## src/rtl/bft_stream_packer.sv

```systemverilog
// bft_stream_packer: wraps a 32-bit user AXI-stream into 49-bit BFT packets for one remote leaf/port.
// Latency: a payload accepted at edge N is on o_bft_data from N+1 until the first edge with i_bft_ready=1.
// Backpressure: TREADY drops when the remote buffer has no credit or the held packet is stalled by the BFT.
//
// Ports:
//   ap_clk, ap_rst_n              clock, asynchronous active-low reset
//   cfg_dest_leaf, cfg_dest_port  destination fields, captured per packet at accept
//   Input_1_V_T{DATA,VALID,READY} user payload stream
//   o_bft_data, i_bft_ready       packet toward the BFT and its accept strobe
//   i_bft_data                    packets returned from the BFT; only freespace updates are used
//   o_credit                      free entries left in the remote buffer (0..D)
//   o_pkt_count                   packets handed to the BFT, wraps at 2^32
//   o_credit_overflow             sticky: an update pushed the credit above D
module bft_stream_packer #(
  parameter int PACKET_BITS           = 49,
  parameter int PAYLOAD_BITS          = 32,
  parameter int NUM_LEAF_BITS         = 5,
  parameter int NUM_PORT_BITS         = 4,
  parameter int NUM_ADDR_BITS         = 7,
  parameter int FREESPACE_UPDATE_SIZE = 64
) (
  input  logic                     ap_clk,
  input  logic                     ap_rst_n,
  input  logic [NUM_LEAF_BITS-1:0] cfg_dest_leaf,
  input  logic [NUM_PORT_BITS-1:0] cfg_dest_port,
  input  logic [PAYLOAD_BITS-1:0]  Input_1_V_TDATA,
  input  logic                     Input_1_V_TVALID,
  output logic                     Input_1_V_TREADY,
  output logic [PACKET_BITS-1:0]   o_bft_data,
  input  logic                     i_bft_ready,
  input  logic [PACKET_BITS-1:0]   i_bft_data,
  output logic [NUM_ADDR_BITS:0]   o_credit,
  output logic [31:0]              o_pkt_count,
  output logic                     o_credit_overflow
);

  localparam int CW       = NUM_ADDR_BITS + 1;          // credit width, holds 0..D
  localparam int PORT_LSB = PAYLOAD_BITS + NUM_ADDR_BITS;
  localparam int PORT_MSB = PORT_LSB + NUM_PORT_BITS - 1;

  // One extra bit over the credit register so credit + update cannot wrap
  // before the saturation compare.
  localparam logic [CW:0] CREDIT_MAX = (CW+1)'(1 << NUM_ADDR_BITS);
  localparam logic [CW:0] UPD_SIZE   = (CW+1)'(FREESPACE_UPDATE_SIZE);

  typedef enum logic {
    S_EMPTY = 1'b0,
    S_HOLD  = 1'b1
  } state_t;

  state_t                   state, state_next;
  logic                     load;
  logic                     deliver;
  logic                     accept;
  logic                     update;
  logic [NUM_ADDR_BITS-1:0] wr_addr;
  logic [CW-1:0]            credit;
  logic [CW:0]              credit_sum;
  logic                     credit_sat;
  logic [PACKET_BITS-1:0]   pkt_reg;
  logic [PACKET_BITS-1:0]   pkt_new;
  logic [31:0]              pkt_count;
  logic                     overflow;
  logic                     unused_rx_bits;

  // Only the valid bit and the port field of returned packets matter; a
  // port of 0 marks a freespace update since user ports are never 0.
  assign update = i_bft_data[PACKET_BITS-1] &&
                  (i_bft_data[PORT_MSB:PORT_LSB] == '0);
  assign unused_rx_bits = ^{i_bft_data[PACKET_BITS-2:PORT_MSB+1],
                            i_bft_data[PORT_LSB-1:0]};

  assign Input_1_V_TREADY = (credit != '0) && ((state == S_EMPTY) || i_bft_ready);
  assign accept           = Input_1_V_TVALID && Input_1_V_TREADY;
  assign deliver          = (state == S_HOLD) && i_bft_ready;

  assign pkt_new = {1'b1, cfg_dest_leaf, cfg_dest_port, wr_addr, Input_1_V_TDATA};

  // Output register state machine.
  always_ff @(posedge ap_clk or negedge ap_rst_n) begin
    if (!ap_rst_n) begin
      state <= S_EMPTY;
    end else begin
      state <= state_next;
    end
  end

  always_comb begin
    state_next = state;
    load       = 1'b0;
    case (state)
      S_EMPTY: begin
        if (accept) begin
          state_next = S_HOLD;
          load       = 1'b1;
        end
      end
      S_HOLD: begin
        if (i_bft_ready) begin
          if (accept) begin
            load = 1'b1;            // reload in the same cycle as delivery
          end else begin
            state_next = S_EMPTY;
          end
        end
      end
      default: state_next = S_EMPTY;
    endcase
  end

  // Packet register is zeroed when it empties so o_bft_data needs no mux.
  always_ff @(posedge ap_clk or negedge ap_rst_n) begin
    if (!ap_rst_n) begin
      pkt_reg <= '0;
    end else if (load) begin
      pkt_reg <= pkt_new;
    end else if (deliver) begin
      pkt_reg <= '0;
    end
  end

  always_ff @(posedge ap_clk or negedge ap_rst_n) begin
    if (!ap_rst_n) begin
      wr_addr <= '0;
    end else if (accept) begin
      wr_addr <= wr_addr + 1'b1;    // natural wrap at D
    end
  end

  // Accept only happens with credit != 0, so the subtraction never underflows.
  always_comb begin
    credit_sum = {1'b0, credit};
    if (update) begin
      credit_sum = credit_sum + UPD_SIZE;
    end
    if (accept) begin
      credit_sum = credit_sum - 1'b1;
    end
    credit_sat = (credit_sum > CREDIT_MAX);
  end

  always_ff @(posedge ap_clk or negedge ap_rst_n) begin
    if (!ap_rst_n) begin
      credit   <= CREDIT_MAX[CW-1:0];
      overflow <= 1'b0;
    end else begin
      if (credit_sat) begin
        credit   <= CREDIT_MAX[CW-1:0];
        overflow <= 1'b1;
      end else begin
        credit <= credit_sum[CW-1:0];
      end
    end
  end

  always_ff @(posedge ap_clk or negedge ap_rst_n) begin
    if (!ap_rst_n) begin
      pkt_count <= '0;
    end else if (deliver) begin
      pkt_count <= pkt_count + 32'd1;
    end
  end

  assign o_bft_data        = pkt_reg;
  assign o_credit          = credit;
  assign o_pkt_count       = pkt_count;
  assign o_credit_overflow = overflow;

endmodule

```

## config.mk

```make
export PLATFORM = asap7
export DESIGN_NAME = bft_stream_packer
export DESIGN_NICKNAME = d
export VERILOG_FILES = /design/src/rtl/bft_stream_packer.sv
export SDC_FILE = /design/constraint.sdc
export NUM_CORES = 1
export LEC_CHECK = 0
export BUFFER_PORTS_ARGS = -buffer_cell BUFx2_ASAP7_75t_R
export CAP_MARGIN = 20
export CORE_MARGIN = 1
export CORE_UTILIZATION = 45
export CORNER = BC
export DETAILED_ROUTE_END_ITERATION = 12
export PLACE_DENSITY = 0.77
export SKIP_CTS_REPAIR_TIMING = 1
export SYNTH_ARGS = -nofsm -noshare
export SYNTH_HDL_FRONTEND = slang
export SYNTH_SLANG_ARGS = --single-unit
export TNS_END_PERCENT = 10
```

## constraint.sdc

```tcl
# times in ps, capacitances in fF
create_clock -name ap_clk -period 300 [get_ports ap_clk]
set_input_delay 15 -clock ap_clk [delete_from_list [all_inputs] [get_ports ap_clk]]
set_output_delay 15 -clock ap_clk [all_outputs]
set_load 2 [all_outputs]
```

==> run_results.csv, run 1 <==
group,metric,value,unit
yosys,synth_compound_area_share,17.33,%
routing,drc_errors,0,
worst_setup_path,reg2reg_slack,46,ps
die,start_util,45.51,%
worst_setup_path,cp_cell_sequence,"OR4x1 > OR5x1 > OR4x1 > OR3x1 > XNOR2x2",
grt,grt_max_degree,53,
yosys,synth_comb_area_leader,"compound AO/OA/AOI/OAI gates",
final_layout,area_growth,39.82,%
worst_setup_path,cp.arrival,290,ps
timing,finalCriticalPeriod,253.9,ps
grt,overflow,0,
worst_setup_path,cp-start-kind,"flop",
yosys,synth-simple-area-share,10.54,%
yosys,synth-xor-area-share,8.665,%
hold_path,min_path_type,"input port to flop",
yosys,synthFlopType,"DFFASRHQNx1",
timing,setup_slack,46.13,ps
routing,wl_per_cell,1.756,um
clock_network,clkTransAtPathRegs,21,ps
clock_network,cts_buffers,9,
outcome,status,"finished, final reports clean",
worst_setup_path,r2r_end,"o_pkt_count[19]",
final_layout,nFillCells,768,
worst_setup_path,cp_slowest_stage_delay,54,ps
grt,grt_pass1_wl,2199,um
final_layout,num_antenna_cells,0,
routing,routed_wl,1563,um
die,fp.dieW,14.25,um
yosys,synth_top_area_share,55.06,%
power_and_ir_drop,vdd_drop_max,6748,uV
place,portBuffers,140,
timing,setup_viol,0,
clock_network,clk_latency,49,ps
clock_network,cts_buffer_depth,2,
timing,timing.slew.headroom,64.81,%
hold_path,min_to,"o_bft_data[7]",
yosys,syn_area,67.48,sq um
yosys,synth_fa_ha_area_share,0,%
place,gp_congestion,0.5975,
worst_setup_path,crit_top_cell,"OR4x1",
timing,finClkSkew,3.851,ps
timing,fmax,3939,MHz
worst_setup_path,path_max_fanout,9,
timing,hold_viol_final,0,
clock_network,clock-sinks,98,
die,num_io_pins,185,
yosys,ys_seq_area_share,55.06,%
hold_path,worstHoldStart,"Input_1_V_TDATA[7]",
die,core_area,148.3,sq um
worst_setup_path,crit_type,"flop to flop",
grt,grt_pass1_vias,4783,
worst_setup_path,critPathRequiredTime,336,ps
routing,dr.first_iter.drc_count,121,
yosys,async_flop_share,100.0,%
timing,drv_slew,0,
place,dpl_worst_slack,49.18,ps
yosys,synth_top_area_cell,"DFFASRHQNx1",
place,placed_area,83.63,sq um
yosys,synth_area_leaders,"DFFASRHQNx1 (55%), OA21x2 (7.3%), XNOR2x2 (6.4%)",
routing,vias_per_cell,6.106,
place,hpwl,1005,um
yosys,netlist_instances,440,
timing,tightest_slew,112.6,ps
yosys,synth_seq_cells,98,
grt,grt_use_total,8.449,%
final_layout,drive_gt1_share,48.00,%
hold_path,hold_depth,4,
job,cap_violations,0,
timing,rsz0062_at_grt,"no",
routing,vias,5434,
timing,fin_tns_setup,0,ps
worst_setup_path,rr_worst_depth,5,
clock_network,h-tree-depth,3,
final_layout,nets,889,
worst_setup_path,endpoint_kind,"flop",
die,rows,45,
power_and_ir_drop,pwr_density_cell,26730,nW/um^2
power_and_ir_drop,power.leakage,43.55,nW
clock_network,root_buffer,"BUFx4",
timing,period_share,84.62,%
yosys,synth_area_per_cell,0.1534,sq um
yosys,ys_warn_count,1,
die,dieArea,202.9,sq um
yosys,ys_types,29,
final_layout,postLayoutCellArea,94.35,sq um
routing,ant_nets,0,
worst_setup_path,timing.rr.start,"o_pkt_count[0]",
clock_network,cts_tree,"built",
die,die_h,14.25,um
worst_setup_path,slowest_stage,"DFFASRHQNx1",
routing,first_pass_iters,4,
power breakdown:
| group | switching [mW] | total (mW) | internal [mW] |
|---|---|---|---|
| clock network | 0.163 | 0.298 | 0.134 |
| registers | 0.145 | 0.902 | 0.757 |
| logic | 0.602 | 1.32 | 0.721 |
| total | 0.910 | 2.52 | 1.61 |
metrics by stage:
stage          utilization [%]  std cells  hold WS [ps]  power [mW]
2_1_floorplan                -        537        -10.79       1.789
3_3_place_gp             56.40        752         31.34       2.063
3_5_place_dp             56.40        752         31.42       2.080
4_1_cts                  57.63        768        -24.09       2.375
5_1_grt                  63.63        890        0.3237       2.607
6_report                 63.63        890         3.010       2.522
metal layers:
metal / up-vias / GRT usage [%] / wire length [um]
M2: 2902 / 17.62 / 505
M1: 2017 / - / -
M3: 414 / 16.71 / 770
M5: 2 / 3.851 / 95
M6: 0 / 0 / 0
M7: - / 0 / 0
M4: 99 / 3.514 / 191
Yosys cell counts (all sizes together) (3+ instances only):
cell / n
AND2: 11
OR4: 13
AND4: 3
OAI21: 16
INV: 95
OR5: 8
AO21: 46
XOR2: 4
OA21: 48
AOI21: 3
BUF: 20
NOR2: 5
XNOR2: 32
NAND2: 3
OR3: 22
OR2: 3
DFFASRHQN: 98
critical path: cells and delay by family (launching register included):
kind / cells / cell delay [ps]
xor+xnor: 1 / 22
simple gates: 4 / 163
flops: 1 / 54
sequential cells by signal, summed over array words and instances, names as in the netlist:
name and flops:
o_credit_overflow 1, state 1, o_pkt_count 32, wr_addr 7, o_credit 8, o_bft_data 49
logic make-up after synthesis:
logic type             after synthesis
buffers and inverters              115
AND/OR/NAND/NOR                     73
other                                1
AO/OA/AOI/OAI                      117
XOR/XNOR                            36
flip-flops                          98
how the worst max path moves through the flow:
stage,endpoint,cells after the start,start,slack [ps]
detailed placement,o_pkt_count[19],5,o_pkt_count[0],49
global placement,o_pkt_count[19],5,o_pkt_count[0],52
finish,o_pkt_count[19],5,o_pkt_count[0],46
floorplan,o_pkt_count[31],5,o_pkt_count[7],66
CTS,o_pkt_count[19],5,o_pkt_count[0],46
global route,o_pkt_count[19],5,o_pkt_count[0],38
final cells by class:
class	instances	area, sq um	area share [%]
Sequential cell	98	37.15	39.38
Multi-Input combinational cell	226	24.65	26.13
Timing Repair Buffer	267	19.65	20.83
Tie cell	98	4.287	4.543
Inverter	95	4.155	4.404
Tap cell	90	2.624	2.782
Clock buffer	13	1.575	1.669
Clock inverter	3	0.2479	0.2627
cells in the final DEF, fill, tap and decap left out, drive strengths merged, types with 2 or more instances in the layout:
master     Yosys  layout
INV           95      98
AND3           2       2
XNOR2         32      32
AOI21          3       3
OA22           2       2
XOR2           4       4
OR5            8       8
OA21          48      48
AO21          46      46
AND5           2       2
AND2          11      11
TIEHI          1      98
OAI21         16      16
NAND2          3       3
AND4           3       3
DFFASRHQN     98      98
BUF           20     280
NOR2           5       5
OR4           13      13
OR3           22      22
OR2            3       3
No activity file was read; power rests on OpenSTA's default activity.
==> run 2: changes to the inputs <==
==> constraint.sdc (replaced) <==
# times in ps, capacitances in fF
create_clock -name ap_clk -period 240 [get_ports ap_clk]
set_input_delay 12 -clock ap_clk [delete_from_list [all_inputs] [get_ports ap_clk]]
set_output_delay 12 -clock ap_clk [all_outputs]
set_load 2 [all_outputs]
==> run 2 against run 1 <==
The run now ends with setup timing unresolved. Clock power increased by 24%. Hold slack improved by 0.35 ps. Non-clock buffer count rose by 26. Via count increased by 2.9%. Flip-flop and latch count is the same. Sequential share of layout area is 0.94 points lower. Critical endpoint is now o_bft_data[27]. Largest cell class unchanged.
==> run_results.csv, run 2 (synthesized netlist as in run 1, its figures left out) <==
group,metric,value,unit
clock_network,cts_buffers,9,
final_layout,largest_reg_flops,49,
clock_network,clk_latency,49,ps
job,cap_violations,0,
power_and_ir_drop,p_comb_share,52.8,%
routing,dr_wl_m4,181,um
worst_setup_path,crit_type,"flop to flop",
place,placed_area,85.50,sq um
die,start_util,45.51,%
final_layout,area_growth,43.26,%
die,die_h,14.25,um
routing,vias_per_cell,6.106,
grt,overflow,0,
clock_network,cts_tree,"built",
power_and_ir_drop,vdd_drop_max,7375,uV
timing,drv_slew,0,
routing,wl_m2,484,um
outcome,failed_checks,"setup timing",
die,num_io_pins,185,
power_and_ir_drop,internal-power,1.977,mW
grt,grt_use_total,8.255,%
grt,grt_pass1_vias,4818,
grt,grt_pass1_wl,2160,um
final_layout,postLayoutCellArea,96.67,sq um
power_and_ir_drop,power.leakage,45.77,nW
routing,dr.first_iter.drc_count,138,
die,rows,45,
timing,fin_tns_setup,-3.609,ps
place,portBuffers,140,
timing,timing.slew.headroom,61.28,%
timing,finClkSkew,3.429,ps
clock_network,clock-sinks,98,
timing,setup_viol,5,
hold_path,min_path_type,"input port to flop",
routing,ant_nets,0,
clock_network,clkTransAtPathRegs,21,ps
place,gp_congestion,0.6020,
routing,wl_m3,800,um
power_and_ir_drop,swShare,36.18,%
timing,hold_viol_final,0,
timing,fmax,4152,MHz
die,dieArea,202.9,sq um
place,dp_cells,772,
grt,grt_max_degree,51,
final_layout,post-route-util,65.19,%
worst_setup_path,cp-start-kind,"flop",
power_and_ir_drop,p_sw,1.121,mW
timing,setup_slack,-0.8733,ps
worst_setup_path,critPathRequiredTime,275,ps
final_layout,final_cell_mix,"BUFx2 (269), DFFASRHQNx1 (98), TIEHIx1 (98)",
die,core_area,148.3,sq um
routing,routed_wl,1555,um
final_layout,drive_gt1_share,49.64,%
power_and_ir_drop,clkPwrFrac,11.9,%
worst_setup_path,cp.arrival,275,ps
final_layout,final_common_cell,"BUFx2",
routing,drc_errors,0,
outcome,status,"finished with violations",
clock_network,h-tree-depth,3,
final_layout,num_antenna_cells,0,
die,fp.dieW,14.25,um
place,hpwl,1023,um
timing,tightest_slew,123.9,ps
final_layout,nets,915,
final_layout,seqCellArea,37.15,sq um
power_and_ir_drop,pwr_density_cell,32050,nW/um^2
timing,period_share,100.4,%
worst_setup_path,endpoint_kind,"flop",
final_layout,nFillCells,708,
routing,vias,5593,
power_and_ir_drop,power_frac_seq,35.3,%
power_and_ir_drop,power,3.098,mW
clock_network,root_buffer,"BUFx4",
routing,first_pass_iters,4,
clock_network,cts_buffer_depth,2,
timing,finalCriticalPeriod,240.9,ps
routing,wl_per_cell,1.698,um
final_layout,multiInputGateArea,24.65,sq um
worst_setup_path,path_max_fanout,50,
final_layout,fin_cells,916,
[run 2: cell count changes in the layout (fill, tap and decap cells not counted), sizes merged]
cell / previous run / this run
BUF: 280 / 306
[run 2: routing by layer]
layer	track usage (%)	share of wire [%]	vias up
M3	16.66	51	412
M6	0	0	0
M7	0	0	-
M5	3.351	5.7	0
M4	3.075	12	97
M2	17.52	31	3014
M1	-	-	2070
[run 2: power groups by stage]
| stage | sequential, mW | combinational [mW] | clock, mW |
|---|---|---|---|
| final | 1.09 | 1.64 | 0.369 |
| after global placement | 1.11 | 1.53 | 0 |
| after floorplan | 1.11 | 1.13 | 0 |
| after detailed placement | 1.11 | 1.55 | 0 |
| after global routing | 1.11 | 1.71 | 0.390 |
| after CTS | 1.09 | 1.56 | 0.378 |
[run 2: area by class of cell]
cell class	count	share of cell area, %
clock inverter	3	0.2564
inverter	95	4.299
clock buffer	13	1.629
tie	98	4.434
multi-input combinational	226	25.51
sequential	98	38.43
tap	90	2.715
timing repair buffer	293	22.73
[run 2: worst paths after layout]
| check | start | endpoint | slack (ps) | depth (start not counted) |
|---|---|---|---|---|
| hold reg to reg | o_credit_overflow | o_credit_overflow | 38 | 1 |
| setup / recovery | o_credit[4] | o_bft_data[27] | -0.9 | 4 |
| hold / removal | Input_1_V_TVALID | state | 3 | 4 |
| min in group asynchronous | ap_rst_n | o_pkt_count[31] | 11 | 5 |
| max in group asynchronous | ap_rst_n | o_credit[7] | 186 | 5 |
| setup reg to reg | o_credit[4] | o_bft_data[27] | -0.9 | 4 |
[run 2: per-stage QoR]
step | hold WS (ps) | setup WS [ps]
final | 3.362 | -0.8733
after floorplan | -13.79 | 5.987
after global placement | 20.40 | 14.34
after detailed placement | 20.72 | 10.11
after CTS | -32.70 | 6.213
after global routing | 4.141 | -4.612
[run 2: critical path: stages, from the launching register on]
cell and delay (ps):
DFFASRHQNx1 54, AND5x1 44, AO21x1 25, BUFx4 39, OA21x2 31
==> run 3: changes to the inputs <==
--- a/config.mk
+++ b/config.mk
@@ -8,10 +8,10 @@
 export BUFFER_PORTS_ARGS = -buffer_cell BUFx2_ASAP7_75t_R
 export CAP_MARGIN = 20
 export CORE_MARGIN = 1
-export CORE_UTILIZATION = 45
+export CORE_UTILIZATION = 30
 export CORNER = BC
 export DETAILED_ROUTE_END_ITERATION = 12
-export PLACE_DENSITY = 0.77
+export PLACE_DENSITY = 0.58
 export SKIP_CTS_REPAIR_TIMING = 1
 export SYNTH_ARGS = -nofsm -noshare
 export SYNTH_HDL_FRONTEND = slang
==> run 3 against run 2 <==
The run now ends clean. Non-clock buffer count up 3. Cell count up 2.5%. Design area up 0.84%. Critical path depth up 2. Hold slack better by 2.5 ps. Sequential power about the same. Via count down 1.8%. Clock skew up 0.46 ps.
==> run_results.csv, run 3 (synthesized netlist as in run 1, its figures left out) <==
group,metric,value,unit
clock_network,root_buffer,"BUFx4",
timing,setup_slack,5.518,ps
timing,hold_viol_final,0,
power_and_ir_drop,power.leakage,45.99,nW
timing,tightest_slew,89.22,ps
worst_setup_path,cp_slowest_stage_delay,49,ps
final_layout,num_antenna_cells,0,
timing,period_share,97.70,%
job,cap_violations,0,
grt,grt_pass1_vias,4912,
hold_path,min_path_type,"input port to flop",
timing,finalCriticalPeriod,234.5,ps
clock_network,cts_buffer_depth,2,
die,start_util,30.38,%
routing,ant_nets,0,
grt,grt_pass1_wl,2358,um
worst_setup_path,critPathRequiredTime,276,ps
routing,vias_per_cell,5.851,
grt,grt_use_total,6.345,%
clock_network,clk_latency,50,ps
final_layout,post-route-util,43.89,%
worst_setup_path,crit_top_cell,"OR5x2",
clock_network,clock-sinks,98,
worst_setup_path,crit_type,"flop to flop",
die,num_io_pins,185,
timing,drv_slew,0,
worst_setup_path,cp.buffers_inverters,1,
clock_network,cts_tree,"built",
worst_setup_path,endpoint_kind,"flop",
routing,first_pass_iters,4,
power_and_ir_drop,vdd_drop_max,6212,uV
outcome,status,"finished, final reports clean",
routing,drc_errors,0,
final_layout,drive_gt1_share,49.82,%
final_layout,fin_cells,939,
die,dieArea,288.9,sq um
die,die_h,17.00,um
die,rows,55,
place,dpl_worst_slack,10.78,ps
final_layout,nets,918,
timing,fmax,4265,MHz
worst_setup_path,path_max_fanout,5,
clock_network,clkTransAtPathRegs,23,ps
routing,wl_per_cell,1.685,um
worst_setup_path,cp-start-kind,"flop",
timing,setup_viol,0,
die,fp.dieW,17.00,um
final_layout,final_cell_mix,"BUFx2 (269), DFFASRHQNx1 (98), TIEHIx1 (98)",
final_layout,postLayoutCellArea,97.48,sq um
routing,routed_wl,1582,um
final_layout,largest_reg_flops,49,
timing,finClkSkew,3.888,ps
worst_setup_path,cp.arrival,271,ps
grt,grt_max_degree,38,
timing,timing.slew.headroom,72.12,%
final_layout,area_growth,44.47,%
routing,dr.first_iter.drc_count,59,
place,dp_cells,794,
power_and_ir_drop,pwr_density_cell,33380,nW/um^2
timing,fin_tns_setup,0,ps
place,hpwl,1127,um
routing,vias,5494,
timing,rsz0062_at_grt,"no",
clock_network,h-tree-depth,3,
place,placed_area,86.14,sq um
grt,overflow,0,
place,gp_congestion,0.5304,
worst_setup_path,slowest_stage,"DFFASRHQNx1",
final_layout,final_common_cell,"BUFx2",
worst_setup_path,path_delay_family,"simple AND/OR/NAND/NOR gates",
clock_network,cts_buffers,9,
worst_setup_path,cp_cell_sequence,"OR4x1 > OR5x2 > OR5x2 > BUFx3 > NOR2x1 > XNOR2x2",
die,core_area,222.1,sq um
place,portBuffers,140,
[run 3: path summary, 6_finish.rpt]
path	from	end	slack (ps)	cells after the start
setup / recovery	o_pkt_count[1]	o_pkt_count[28]	6	6
hold / removal	i_bft_ready	state	6	4
setup reg to reg	o_pkt_count[1]	o_pkt_count[28]	6	6
hold reg to reg	o_credit_overflow	o_credit_overflow	38	1
max in group asynchronous	ap_rst_n	o_pkt_count[10]	189	5
min in group asynchronous	ap_rst_n	o_credit[7]	6	5
[run 3: through the flow]
step / power [mW] / hold WS [ps]
2_1_floorplan: 2.236 / -13.79
6_report: 3.254 / 5.859
3_3_place_gp: 2.660 / 28.39
4_1_cts: 3.071 / -28.67
3_5_place_dp: 2.674 / 28.46
5_1_grt: 3.376 / 4.759
[run 3: final cells by class]
class                   count  area, sq um
fillers                  1109        124.6
flip-flops and latches     98        37.15
multi-input cells         226        24.65
repair buffers            296        22.09
tie cells                  98        4.287
inverters                  95        4.155
well taps                 110        3.208
clock buffers              12        1.560
clock inverters             4       0.3791
[run 3: power breakdown]
| part | switching, mW | internal (mW) | total, mW | leakage [nW] |
|---|---|---|---|---|
| clock network | 0.222 | 0.178 | 0.399 | 1.59 |
| logic | 0.800 | 0.965 | 1.77 | 32.9 |
| registers | 0.143 | 0.946 | 1.09 | 11.5 |
[run 3: worst reg2reg max path, stage delays in order, from the launching register on]
cell and delay, ps:
DFFASRHQNx1 49, OR4x1 33, OR5x2 47, OR5x2 43, BUFx3 18, NOR2x1 9, XNOR2x2 22
[run 3: per-layer routing]
| layer | global-route usage, % | up-vias | share of wire, % | wire length [um] |
|---|---|---|---|---|
| M7 | 0 | - | 0 | 0 |
| M2 | 13.98 | 3017 | 37 | 591 |
| M1 | - | 2077 | - | - |
| M5 | 2.251 | 0 | 4.8 | 76 |
| M3 | 12.43 | 309 | 49 | 778 |
| M4 | 2.585 | 91 | 8.5 | 135 |
| M6 | 0 | 0 | 0 | 0 |
